==> config.mk <==
export PLATFORM = asap7
export DESIGN_NAME = nibble_serial_add_ctrl
export DESIGN_NICKNAME = d
export VERILOG_FILES = /design/src/rtl/nibble_serial_add_ctrl.sv
export SDC_FILE = /design/constraint.sdc
export NUM_CORES = 1
export LEC_CHECK = 0
export ABC_AREA = 1
export BUFFER_PORTS_ARGS = -buffer_cell BUFx2_ASAP7_75t_R
export CAP_MARGIN = 20
export CORE_UTILIZATION = 25
export CORNER = BC
export DETAILED_ROUTE_END_ITERATION = 6
export GPL_TIMING_DRIVEN = 0
export PLACE_DENSITY = 0.49
export SYNTH_ARGS = -nofsm -noshare
export SYNTH_HDL_FRONTEND = slang
export SYNTH_SLANG_ARGS = --single-unit
==> constraint.sdc <==
# times in ps, capacitances in fF
create_clock -name clk -period 280 [get_ports clk]
set_input_delay 14 -clock clk [delete_from_list [all_inputs] [get_ports clk]]
set_output_delay 14 -clock clk [all_outputs]
set_load 1 [all_outputs]
==> src/rtl/nibble_serial_add_ctrl.sv <==
// nibble_serial_add_ctrl
// Controller that time-shares one 4-bit adder slice over NIBBLES cycles to
// produce a W = 4*NIBBLES bit sum, least-significant nibble first. A ripple
// carry register links successive slice cycles.
//
// Optional build macro: ADD_SUB_EN adds a 'sub' input; sub=1 computes a-b as
// a + ~b + 1, and cout becomes the not-borrow flag.
//
// Ports:
//   clk    in   single clock, rising edge
//   rst    in   synchronous active-high reset
//   start  in   request an operation; accepted only while ready=1
//   a, b   in   W-bit operands, sampled on the accepting edge
//   sub    in   (ADD_SUB_EN only) subtract select, sampled with a/b
//   ready  out  high in IDLE
//   busy   out  high in RUN
//   done   out  one-cycle completion pulse
//   sum    out  W-bit result of the last completed operation
//   cout   out  carry out of the MSB nibble of the last completed operation
module nibble_serial_add_ctrl #(
  parameter int unsigned NIBBLES = 4,
  localparam int unsigned W = 4 * NIBBLES
) (
  input  logic         clk,
  input  logic         rst,
  input  logic         start,
  input  logic [W-1:0] a,
  input  logic [W-1:0] b,
`ifdef ADD_SUB_EN
  input  logic         sub,
`endif
  output logic         ready,
  output logic         busy,
  output logic         done,
  output logic [W-1:0] sum,
  output logic         cout
);

  localparam int unsigned CW = (NIBBLES > 1) ? $clog2(NIBBLES) : 1;

  typedef enum logic [1:0] {IDLE, RUN, DONE} state_t;

  state_t         state, state_nx;
  logic [W-1:0]   a_sh, b_sh, part, part_nx;
  logic           carry;
  logic [CW-1:0]  cnt;
  logic           last;
  logic [4:0]     slice;

  assign last  = (cnt == CW'(NIBBLES - 1));
  assign slice = {1'b0, a_sh[3:0]} + {1'b0, b_sh[3:0]} + {4'b0, carry};

  // Each slice result enters at the MSB end so that after NIBBLES shifts the
  // least-significant nibble has reached bit 0.
  generate
    if (NIBBLES == 1) begin : g_one
      assign part_nx = slice[3:0];
    end else begin : g_many
      assign part_nx = {slice[3:0], part[W-1:4]};
    end
  endgenerate

  always_ff @(posedge clk) begin
    if (rst) state <= IDLE;
    else     state <= state_nx;
  end

  always_comb begin
    state_nx = state;
    case (state)
      IDLE:    if (start) state_nx = RUN;
      RUN:     if (last)  state_nx = DONE;
      DONE:    state_nx = IDLE;
      default: state_nx = IDLE;
    endcase
  end

  always_ff @(posedge clk) begin
    if (rst) begin
      a_sh  <= '0;
      b_sh  <= '0;
      part  <= '0;
      carry <= 1'b0;
      cnt   <= '0;
      sum   <= '0;
      cout  <= 1'b0;
    end else begin
      case (state)
        IDLE: begin
          if (start) begin
            a_sh <= a;
            cnt  <= '0;
`ifdef ADD_SUB_EN
            // Subtraction as a + ~b + 1: invert B once here, seed carry with 1.
            b_sh  <= sub ? ~b : b;
            carry <= sub;
`else
            b_sh  <= b;
            carry <= 1'b0;
`endif
          end
        end
        RUN: begin
          a_sh  <= a_sh >> 4;
          b_sh  <= b_sh >> 4;
          carry <= slice[4];
          cnt   <= cnt + CW'(1);
          part  <= part_nx;
          if (last) begin
            sum  <= part_nx;
            cout <= slice[4];
          end
        end
        default: ;
      endcase
    end
  end

  assign ready = (state == IDLE);
  assign busy  = (state == RUN);
  assign done  = (state == DONE);

endmodule
======== After elaboration in Yosys (flattened, before gate mapping) ========
Index checks and enable logic that the tools add are counted.
cells by class
  add/subtract/negate cells ............... 3
  $mul .................................... 0
  div/mod/pow operators ................... 0
  magnitude comparators ................... 0
  equal/unequal tests ..................... 5
  shift operators ......................... 0
  muxes and demuxes ....................... 11
  bitwise operators ....................... 0
  reduce and logical (&&, ||, !) cells .... 5
operators with widths
  kind                                            count
  case mux 16 bit (2 select lines)                2
  two-way mux 16 bit                              2
  case mux 2 bit (2 select lines)                 2
  two-way mux 2 bit                               3
  AND reduction 2 bit                             3
  adder 4 x 4 -> 5 bit                            1
  adder 5 x 1 -> 5 bit                            1
  == test 2 bit (second input constant)           2
  adder 2 x 1 -> 2 bit (second input constant)    1
  == test 2 x 1 -> 1 bit (second input constant)  1
  zero test 2 bit                                 1
  != test 2 x 1 -> 1 bit (second input constant)  1
  != test 2 bit (second input constant)           1
  case mux 1 bit (2 select lines)                 1
  nonzero test 2 bit                              1
  two-way mux 1 bit                               1
word-level totals
  register bits ........................... 70
  bits in latches ......................... 0
  memory bits (writable) .................. 0
  memory bits (read-only) ................. 0
  input bits .............................. 35
  output and inout bits ................... 20
  memories kept ........................... 0

======== Depth between registers and ports, before layout ========
Gate-level depths: netlist of run 1.
  depth after elaboration ................. 3
  depth in mapped cells ................... 7
  mapped depth without buffers ............ 7

======== Worst setup path before layout of run 1 ========
No wires, ideal clock.
  kind .................................... register -> register
  start point ............................. register b_sh[0]
  end point ............................... register part[13]
  library setup time ...................... 14.9 ps
  arrival ................................. 163.5 ps
  slack ................................... 101.6 ps
  cell stages (with the launch flop) ...... 7
  path buffers ............................ 0
  period minus slack after synthesis ...... 178.4 ps
  cells stage by stage .................... DFFHQNx1 -> INVx1 -> FAx1 -> INVx1 -> FAx1 -> AO21x1 -> AOI21x1
on the way
  word-level cells in the longest chain between the ends .. 2
ends and longest elaborated chain
  element                   RTL line  text
  start: declaration        44        logic [W-1:0] a_sh, b_sh, part, part_nx;
  start signal: assignment  105       b_sh <= b_sh >> 4;
  adder 4 x 4 -> 5 bit      51        assign slice = {1'b0, a_sh[3:0]} + {1'b0, b_sh[3:0]} + {4'b0, carry};
  adder 5 x 1 -> 5 bit      51
  end signal: assignment    108       part <= part_nx;
  end: declaration          44
Every way passes these cells.
A chain may end at the register's enable or synchronous reset.

======== Final worst setup path of run 1 ========
  start point ............................. register state[1]
  end point ............................... output busy
on the way
  word-level cells in the longest chain between the ends .. 1
ends and longest elaborated chain
  element                   RTL line  text
  start: declaration        43        state_t state, state_nx;
  start signal: assignment  65        else state <= state_nx;
  == test 2 x 1 -> 1 bit    120       assign busy = (state == RUN);
  end: declaration          33        output logic busy,
Every way passes these cells.

==> results of run 1 <==
## where the power goes
group | switching, mW | internal, mW
Clock | 0.162 | 0.0990
Combinational | 0.0972 | 0.100
Sequential | 0.0266 | 0.395
## worst paths after layout
kind / from / endpoint / slack (ps) / cells past startpoint
hold / removal: a[2] / a_sh[2] / 2 / 5
setup reg to reg: b_sh[0] / part[13] / 86 / 6
setup / recovery: state[1] / busy / 84 / 5
hold reg to reg: part[14] / sum[10] / 35 / 1
## layout make-up
cell class / instances / area (µm²)
inverters: 41 / 1.92
clock buffers: 9 / 0.919
flip-flops and latches: 66 / 19.2
repair buffers: 124 / 9.04
clock inverters: 7 / 0.977
multi-input cells: 161 / 18.1
well taps: 94 / 2.74
fillers: 807 / 108
plain buffers: 18 / 3.12
## per-layer routing
| metal | GRT usage | up-vias | share of wire |
|---|---|---|---|
| M1 | - | 1232 | - |
| M5 | 0.0233 | 0 | 0.055 |
| M3 | 0.0905 | 95 | 0.46 |
| M2 | 0.106 | 1486 | 0.43 |
| M6 | 0 | 0 | 0 |
| M4 | 0.0226 | 41 | 0.058 |
| M7 | 0 | - | 0 |
## metrics by stage
stage | hold WS, ps | setup WS, ps | util
after floorplan | 16.6 | 102 | -
after global placement | 28.3 | 86.9 | 0.298
after detailed placement | 28.3 | 87.8 | 0.298
after CTS | 0.102 | 81.6 | 0.341
after global routing | 0.0290 | 76.0 | 0.341
final | 2.07 | 83.9 | 0.341
## critical path, stage by stage (launching register included)
cell,delay [ps]
DFFHQNx1,55
INVx3,11
NOR2x2,12
BUFx12f,19
BUFx6f,17
BUFx2,16
## cell usage in the layout (no fill, tap or decap), types with 5 or more instances in the layout
cell type  netlist  layout
BUFx2            2     126
DFFHQNx1        66      66
AO21x1          41      41
OAI22x1         40      40
INVx1           35      35
NOR2x1          34      34
AOI21x1         16      16
BUFx4            0       9
BUFx12f          7       7
BUFx6f           5       5
AO22x1           5       5
## logic make-up (layout without fill, tap and decap cells)
group / count (synthesis) / count (layout) / synth area share
AND/OR/NAND/NOR: 47 / 47 / 0.104
AO/OA/AOI/OAI: 109 / 109 / 0.302
buffers and inverters: 59 / 199 / 0.119
flip-flops: 66 / 66 / 0.454
XOR/XNOR: 3 / 3 / 0.0113
adder cells (fa/ha/maj): 2 / 2 / 0.00963
## registers in the layout (all words and copies together), names as in the netlist
register / cells
cout: 1
cnt: 2
carry: 1
state: 2
part: 12
b_sh: 16
a_sh: 16
sum: 16
==> flow_metrics.env, run 1 <==
export IMPL_outcome="finished clean"
export IMPL_grt_setup_unrepaired="no"
export IMPL_setup_violations=0
export IMPL_crit_path_max_fanout=10
export IMPL_dr_wl_m3_um=391
export IMPL_hold_buffers=71
export IMPL_period_needed_ps=196
export IMPL_cp_required_ps=266
export IMPL_cts_root_buf="BUFx4"
export IMPL_tightestPinTransition_ps=59.0
export IMPL_gp_congestion=0.515
export IMPL_fin_crit_sh=0.700
export IMPL_dr_wl_m4_um=50
export IMPL_dieHeight_um=15.0
export IMPL_drc_errors=0
export IMPL_vias_per_cell=5.49
export IMPL_ir_drop_mv=3.14
export IMPL_postCtsSetupBuffers=0
export IMPL_synth_top_area_cell="DFFHQNx1"
export IMPL_start_util=0.258
export IMPL_wirelength_um=857
export IMPL_cts_max_level=3
export IMPL_clk_pin_slew_worst_paths_ps=19
export IMPL_finalInstanceArea_um2=56.1
export IMPL_ant_nets=0
export IMPL_grt_overflow=0
export IMPL_post_cts_resized=0
export IMPL_io_buffer_count=53
export IMPL_syn_area_um2=42.4
export IMPL_ys_top_cells_by_area="DFFHQNx1 45%, OAI22x1 14%, AO21x1 8.5%"
export IMPL_clock_latency_ps=48
export IMPL_cts_buffers=9
export IMPL_yosys_warnings=1
export IMPL_cts_buffer_depth=2
export IMPL_netlist_area_leader_share=0.454
export IMPL_start_kind="flip-flop"
export IMPL_syn_inst=286
export IMPL_die_area_um2=226
export IMPL_setup_tns_ps=0
export IMPL_syn_avg_cell_area_um2=0.148
export IMPL_synthesis_nets=323
export IMPL_fp_dieW_um=15.0
export IMPL_grt_start_max_net_pins=15
export IMPL_grt_pass1_vias=2925
export IMPL_num_nets_final=458
export IMPL_dpl_cell_area_um2=49.0
export IMPL_crit_arrival_ps=182
export IMPL_finalMaxSlewViolations=0
export IMPL_routedWlPerCell_um=1.65
export IMPL_drive_above_1_share=0.415
export IMPL_diodes=0
export IMPL_grtUsageTotal=0.0492
export IMPL_wl_m2_um=367
export IMPL_leakagePower_nw=31.6
export IMPL_instances_no_fill=520
export IMPL_drt_iter0_drc=54
export IMPL_maxCapViolCount=0
export IMPL_hold_class="primary input to flip-flop"
export IMPL_hold_viol=0
export IMPL_finClkSkew_ps=3.03
export IMPL_fmax_mhz=5100
export IMPL_grt_pass1_wl_um=1380
export IMPL_yosysSeqAreaShare=0.454
export IMPL_worstSetupPathType="flip-flop to primary output"
export IMPL_synth_ff_type="DFFHQNx1"
export IMPL_row_count=47
export IMPL_cts_tree="done"
export IMPL_p_per_area_mw_per_mm2=15700
export IMPL_coreArea_um2=164
export IMPL_cts_sinks=66
export IMPL_end_kind="primary output"
export IMPL_synth_distinct_cells=29
export IMPL_num_vias=2854
export IMPL_dp_hpwl_um=619
export IMPL_dr_pass1_iters=2
export IMPL_max_slew_margin_rel=0.816
export IMPL_synthArstFlopShare=0
export IMPL_num_io_pins=55
export IMPL_totalPowerFinal_uw=880
export IMPL_area_delta_synth_final_pct=32.3
export IMPL_place_inst=433
export IMPL_synth_seq_cells=66
export IMPL_synth_top_cells_by_count="66 x DFFHQNx1, 41 x AO21x1, 40 x OAI22x1"
export IMPL_synth_most_common_cell="DFFHQNx1"
(Power assumes the default switching activity.)
==> inputs of run 2 (changes only) <==
--- a/config.mk
+++ b/config.mk
@@ -5,14 +5,14 @@
 export SDC_FILE = /design/constraint.sdc
 export NUM_CORES = 1
 export LEC_CHECK = 0
-export ABC_AREA = 1
+export ABC_AREA = 0
 export BUFFER_PORTS_ARGS = -buffer_cell BUFx2_ASAP7_75t_R
 export CAP_MARGIN = 20
 export CORE_UTILIZATION = 25
 export CORNER = BC
 export DETAILED_ROUTE_END_ITERATION = 6
 export GPL_TIMING_DRIVEN = 0
-export PLACE_DENSITY = 0.49
+export PLACE_DENSITY = 0.5
 export SYNTH_ARGS = -nofsm -noshare
 export SYNTH_HDL_FRONTEND = slang
 export SYNTH_SLANG_ARGS = --single-unit
==> constraint.sdc (replaced) <==
# times in ps, capacitances in fF
create_clock -name clk -period 165 [get_ports clk]
set_input_delay 8.25 -clock clk [delete_from_list [all_inputs] [get_ports clk]]
set_output_delay 8.25 -clock clk [all_outputs]
set_load 1 [all_outputs]
==> flow_metrics.env, run 2 <==
export IMPL_p_per_area_mw_per_mm2=24600
export IMPL_worstSetupPathType="flip-flop to flip-flop"
export IMPL_netlist_area_leader_share=0.463
export IMPL_num_io_pins=55
export IMPL_num_nets_final=518
export IMPL_grt_overflow=0
export IMPL_final_common_cell="BUFx2"
export IMPL_io_buffer_count=54
export IMPL_dpl_cell_area_um2=48.4
export IMPL_holdWs_ps=7.40
export IMPL_synth_ff_type="DFFHQNx1"
export IMPL_leakagePower_nw=40.5
export IMPL_dieHeight_um=14.9
export IMPL_reg_largest_list="a_sh x16, b_sh x16, sum x16"
export IMPL_grtUsageTotal=0.0548
export IMPL_violations="setup timing"
export IMPL_cpPeakStageDelay_ps=42
export IMPL_num_vias=3358
export IMPL_dp_hpwl_um=665
export IMPL_clk_pin_slew_worst_paths_ps=18
export IMPL_cts_max_level=3
export IMPL_syn_avg_cell_area_um2=0.134
export IMPL_synth_compound_area_frac=0.273
export IMPL_fmax_mhz=5030
export IMPL_dr_pass1_iters=4
export IMPL_path_delay_family="adder cells"
export IMPL_grt_pass1_wl_um=1540
export IMPL_period_needed_ps=199
export IMPL_tightestPinTransition_ps=51.0
export IMPL_setup_violations=14
export IMPL_crit_chain="INVx2 -> FAx1 -> INVx1 -> FAx1 -> BUFx3 -> MAJx2 -> MAJx2 -> OR3x1 -> OAI21x1"
export IMPL_die_area_um2=222
export IMPL_hold_class="primary input to flip-flop"
export IMPL_totalPowerFinal_mw=1.49
export IMPL_coreArea_um2=163
export IMPL_maxCapViolCount=0
export IMPL_synthArstFlopShare=0
export IMPL_cp_required_ps=204
export IMPL_outcome="finished with violations"
export IMPL_cp_slowest_cell="DFFHQNx1"
export IMPL_multi_input_area_um2=17.8
export IMPL_grt_pass1_vias=3255
export IMPL_ys_top_cells_by_area="DFFHQNx1 46%, OAI22x1 11%, INVx1 6.9%"
export IMPL_grt_start_max_net_pins=12
export IMPL_synth_top_area_cell="DFFHQNx1"
export IMPL_setup_slack_ps=-34.0
export IMPL_vias_per_cell=5.79
export IMPL_finalInstanceArea_um2=60.7
export IMPL_synth_top_cells_by_count="66 x DFFHQNx1, 66 x INVx1, 31 x OAI22x1"
export IMPL_diodes=0
export IMPL_synth_distinct_cells=27
export IMPL_finalMaxSlewViolations=0
export IMPL_syn_inst=309
export IMPL_synthSimpleGateAreaFrac=0.110
export IMPL_place_ws_ps=-52.2
export IMPL_fin_crit_sh=1.21
export IMPL_crit_arrival_ps=238
export IMPL_area_delta_synth_final_pct=46.1
export IMPL_yosysSeqAreaShare=0.463
export IMPL_cts_sinks=66
export IMPL_wirelength_um=968
export IMPL_drt_iter0_drc=55
export IMPL_drive_above_1_share=0.529
export IMPL_ir_drop_mv=4.59
export IMPL_ant_nets=0
export IMPL_finClkSkew_ps=3.04
export IMPL_cts_root_buf="BUFx4"
export IMPL_ff_latch_area_um2=19.3
export IMPL_start_util=0.255
export IMPL_grt_setup_unrepaired="yes"
export IMPL_utilization=0.372
export IMPL_hold_viol=0
export IMPL_end_kind="flip-flop"
export IMPL_syn_area_um2=41.5
export IMPL_final_cell_mix="136 x BUFx2, 65 x DFFHQNx1, 61 x INVx1, 31 x OAI22x1"
export IMPL_row_count=47
export IMPL_synth_xor_area_frac=0.0154
export IMPL_synthesis_nets=346
export IMPL_start_kind="flip-flop"
export IMPL_cts_buffer_depth=2
export IMPL_gp_congestion=0.527
export IMPL_cts_buffers=9
export IMPL_cts_tree="done"
export IMPL_clock_latency_ps=47
export IMPL_yosys_warnings=1
export IMPL_path_buf_inv=3
export IMPL_synth_seq_cells=66
export IMPL_routedWlPerCell_um=1.67
export IMPL_synthAdderAreaFrac=0.0225
export IMPL_drc_errors=0
export IMPL_synth_comb_area_leader="compound AO/OA/AOI/OAI gates"
export IMPL_fp_dieW_um=14.9
export IMPL_crit_path_max_fanout=2
export IMPL_fillers=844
export IMPL_max_slew_margin_rel=0.841
-- run 2: final timing paths --
check | startpoint | end | slack (ps) | cells after the start
max | b_sh[0] | carry | -34 | 9
min | rst | cnt[1] | 7 | 5
max reg2reg | b_sh[0] | carry | -34 | 9
min reg2reg | part[11] | sum[7] | 34 | 1
-- run 2: stage by stage --
stage	TNS, ps	cells
finish	-163	580
global route	-245	580
CTS	-289	578
detailed placement	-611	457
global placement	-598	457
floorplan	-200	309
-- run 2: where the power goes --
| part | switching (mW) | leakage [nW] | internal (mW) |
|---|---|---|---|
| clock network | 0.230 | 1.41 | 0.237 |
| registers | 0.0336 | 10.8 | 0.661 |
| logic | 0.145 | 28.2 | 0.188 |
| total | 0.408 | 40.5 | 1.09 |
-- run 2: metal layers --
layer  vias up  part of all wire  routed length [µm]  GRT usage
M1        1390                 -                   -          -
M2        1808              0.41                 399      0.118
M3         124              0.49                 475      0.108
M4          36             0.067                  65     0.0266
M5           0             0.028                  27     0.0150
M6           0                 0                   0          0
M7           -                 0                   0          0
-- run 2: worst register-to-register path, stage delays in order (launching register included) --
cell	delay (ps)
DFFHQNx1	42
INVx2	10
FAx1	18
INVx1	13
FAx1	19
BUFx3	19
MAJx2	19
MAJx2	22
OR3x1	23
OAI21x1	6
-- run 2: cell type report --
| cell class | count | area share |
|---|---|---|
| plain buffers | 15 | 0.0322 |
| clock buffers | 13 | 0.0252 |
| inverters | 69 | 0.0533 |
| repair buffers | 165 | 0.229 |
| clock inverters | 3 | 0.00408 |
| well taps | 94 | 0.0452 |
| flip-flops and latches | 66 | 0.317 |
| multi-input cells | 155 | 0.294 |
-- run 2: cells by family after synthesis --
| logic type | count (synthesis) |
|---|---|
| compound gates | 94 |
| buf+inv | 88 |
| flops | 66 |
| simple gates | 51 |
| fa+ha+maj | 6 |
| xor+xnor | 4 |
-- run 2: what timing repair did --
| item | CTS | global route |
|---|---|---|
| pin swaps | 20 | 10 |
| setup endpoints to repair | 47 | 46 |
| gates resized for setup | 40 | 20 |
| hold endpoints to repair | 35 | 0 |
| setup buffers | 29 | 3 |
| hold buffers | 76 | 0 |
| gates cloned | 2 | 2 |
==> inputs of run 3 (changes only) <==
--- a/config.mk
+++ b/config.mk
@@ -6,7 +6,7 @@
 export NUM_CORES = 1
 export LEC_CHECK = 0
 export ABC_AREA = 0
-export BUFFER_PORTS_ARGS = -buffer_cell BUFx2_ASAP7_75t_R
+export BUFFER_PORTS_ARGS = -buffer_cell BUFx4_ASAP7_75t_R
 export CAP_MARGIN = 20
 export CORE_UTILIZATION = 25
 export CORNER = BC
==> flow_metrics.env, run 3 (synthesized netlist as in run 2, its figures left out) <==
export IMPL_outcome="finished with violations"
export IMPL_violations="setup timing"
export IMPL_fillers=831
export IMPL_cts_buffers=9
export IMPL_period_needed_ps=199
export IMPL_crit_path_max_fanout=2
export IMPL_holdWs_ps=1.51
export IMPL_dp_hpwl_um=667
export IMPL_cts_sinks=66
export IMPL_fmax_mhz=5020
export IMPL_cts_max_level=3
export IMPL_crit_arrival_ps=238
export IMPL_dr_pass1_iters=3
export IMPL_drt_iter0_drc=121
export IMPL_grt_setup_unrepaired="yes"
export IMPL_max_slew_margin_rel=0.832
export IMPL_num_nets_final=499
export IMPL_grt_start_max_net_pins=13
export IMPL_hold_viol=0
export IMPL_grt_pass1_vias=3286
export IMPL_finClkSkew_ps=2.53
export IMPL_clock_latency_ps=47
export IMPL_end_kind="flip-flop"
export IMPL_clk_pin_slew_worst_paths_ps=18
export IMPL_setup_tns_ps=-505
export IMPL_place_inst=457
export IMPL_diodes=0
export IMPL_clkPwrFrac=0.280
export IMPL_leakagePower_nw=42.5
export IMPL_row_count=47
export IMPL_io_buffer_count=54
export IMPL_final_cell_mix="65 x DFFHQNx1, 61 x INVx1, 60 x BUFx4, 55 x BUFx2, 31 x OAI22x1"
export IMPL_gp_congestion=0.519
export IMPL_routedWlPerCell_um=1.76
export IMPL_hold_class="primary input to flip-flop"
export IMPL_utilization=0.375
export IMPL_p_switching_uw=420
export IMPL_power_internal_mw=1.02
export IMPL_instances_no_fill=561
export IMPL_dieHeight_um=14.9
export IMPL_vias_per_cell=5.85
export IMPL_die_area_um2=222
export IMPL_tightestPinTransition_ps=53.7
export IMPL_coreArea_um2=163
export IMPL_comb_power_share=0.236
export IMPL_drc_errors=0
export IMPL_start_kind="flip-flop"
export IMPL_worstSetupPathType="flip-flop to flip-flop"
export IMPL_maxCapViolCount=0
export IMPL_ant_nets=0
export IMPL_area_delta_synth_final_pct=47.4
export IMPL_drive_above_1_share=0.510
export IMPL_num_vias=3280
export IMPL_reg_largest_list="a_sh x16, b_sh x16, sum x16"
export IMPL_grt_pass1_wl_um=1560
export IMPL_fin_crit_sh=1.21
export IMPL_finalMaxSlewViolations=0
export IMPL_wirelength_um=989
export IMPL_fp_dieW_um=14.9
export IMPL_p_per_area_mw_per_mm2=23500
export IMPL_grt_overflow=0
export IMPL_cts_tree="done"
export IMPL_start_util=0.255
export IMPL_pwr_share_seq=0.484
export IMPL_ir_drop_mv=6.18
export IMPL_setup_violations=44
export IMPL_cts_buffer_depth=2
export IMPL_grtUsageTotal=0.0552
export IMPL_setup_slack_ps=-34.1
export IMPL_p_sw_frac=0.293
export IMPL_final_common_cell="DFFHQNx1"
export IMPL_num_io_pins=55
export IMPL_place_ws_ps=-51.3
export IMPL_cts_root_buf="BUFx4"
export IMPL_regToRegSetupSlack_ps=-34
export IMPL_cp_required_ps=204
[run 3: cell count changes in the layout (fill, tap and decap cells not counted), sizes merged]
cell | before | now
OA21 | 17 | 18
AND3 | 9 | 10
INV | 72 | 75
BUF | 193 | 169
[run 3: worst paths after layout]
| path | startpoint | to | depth (start not counted) |
|---|---|---|---|
| worst max register to register | a_sh[0] | part[14] | 8 |
| worst min-delay path | b[12] | b_sh[12] | 4 |
| worst min register to register | part[9] | sum[5] | 1 |
| worst max-delay path | a_sh[0] | part[14] | 8 |
[run 3: final cells by class]
cell class,instances,area [µm²],share of cell area
timing repair buffer,143,14.2,0.232
clock inverter,6,0.510,0.00834
inverter,69,3.24,0.0529
tap,94,2.74,0.0448
multi-input combinational,157,18.2,0.297
buffer,16,2.07,0.0338
sequential,66,19.3,0.315
clock buffer,10,0.991,0.0162
[run 3: timing repair]
item,CTS,global route
resized for setup,41,39
hold buffers,47,1
setup buffers,27,10
hold endpoints to repair,34,1
pin swaps,20,16
gates cloned,3,4
endpoints found under the setup margin,43,52
[run 3: power groups by stage]
stage	combinational, mW	sequential [mW]	clock (mW)
2_1_floorplan	0.196	0.713	0
5_1_grt	0.354	0.696	0.427
3_3_place_gp	0.253	0.717	0
4_1_cts	0.314	0.694	0.409
3_5_place_dp	0.254	0.718	0
6_report	0.339	0.694	0.402
[run 3: layer usage]
| layer | GRT usage | vias to the layer above | wire [µm] |
|---|---|---|---|
| M7 | 0 | - | 0 |
| M5 | 0.0187 | 0 | 32 |
| M2 | 0.117 | 1744 | 394 |
| M1 | - | 1356 | - |
| M4 | 0.0215 | 33 | 63 |
| M3 | 0.111 | 147 | 499 |
| M6 | 0 | 0 | 0 |
[run 3: metrics by stage]
stage,power (mW),area (µm²)
floorplan,0.909,41.7
global placement,0.970,49.9
detailed placement,0.971,49.9
CTS,1.42,58.8
global route,1.48,61.2
finish,1.44,61.2
[run 3: worst max-delay path: stages, from the launching register on]
cell,delay (ps)
DFFHQNx1,43
INVx2,9
FAx1,21
INVx1,13
FAx1,24
XNOR2x2,27
XNOR2x2,27
NAND2x1,8
OA211x2,19
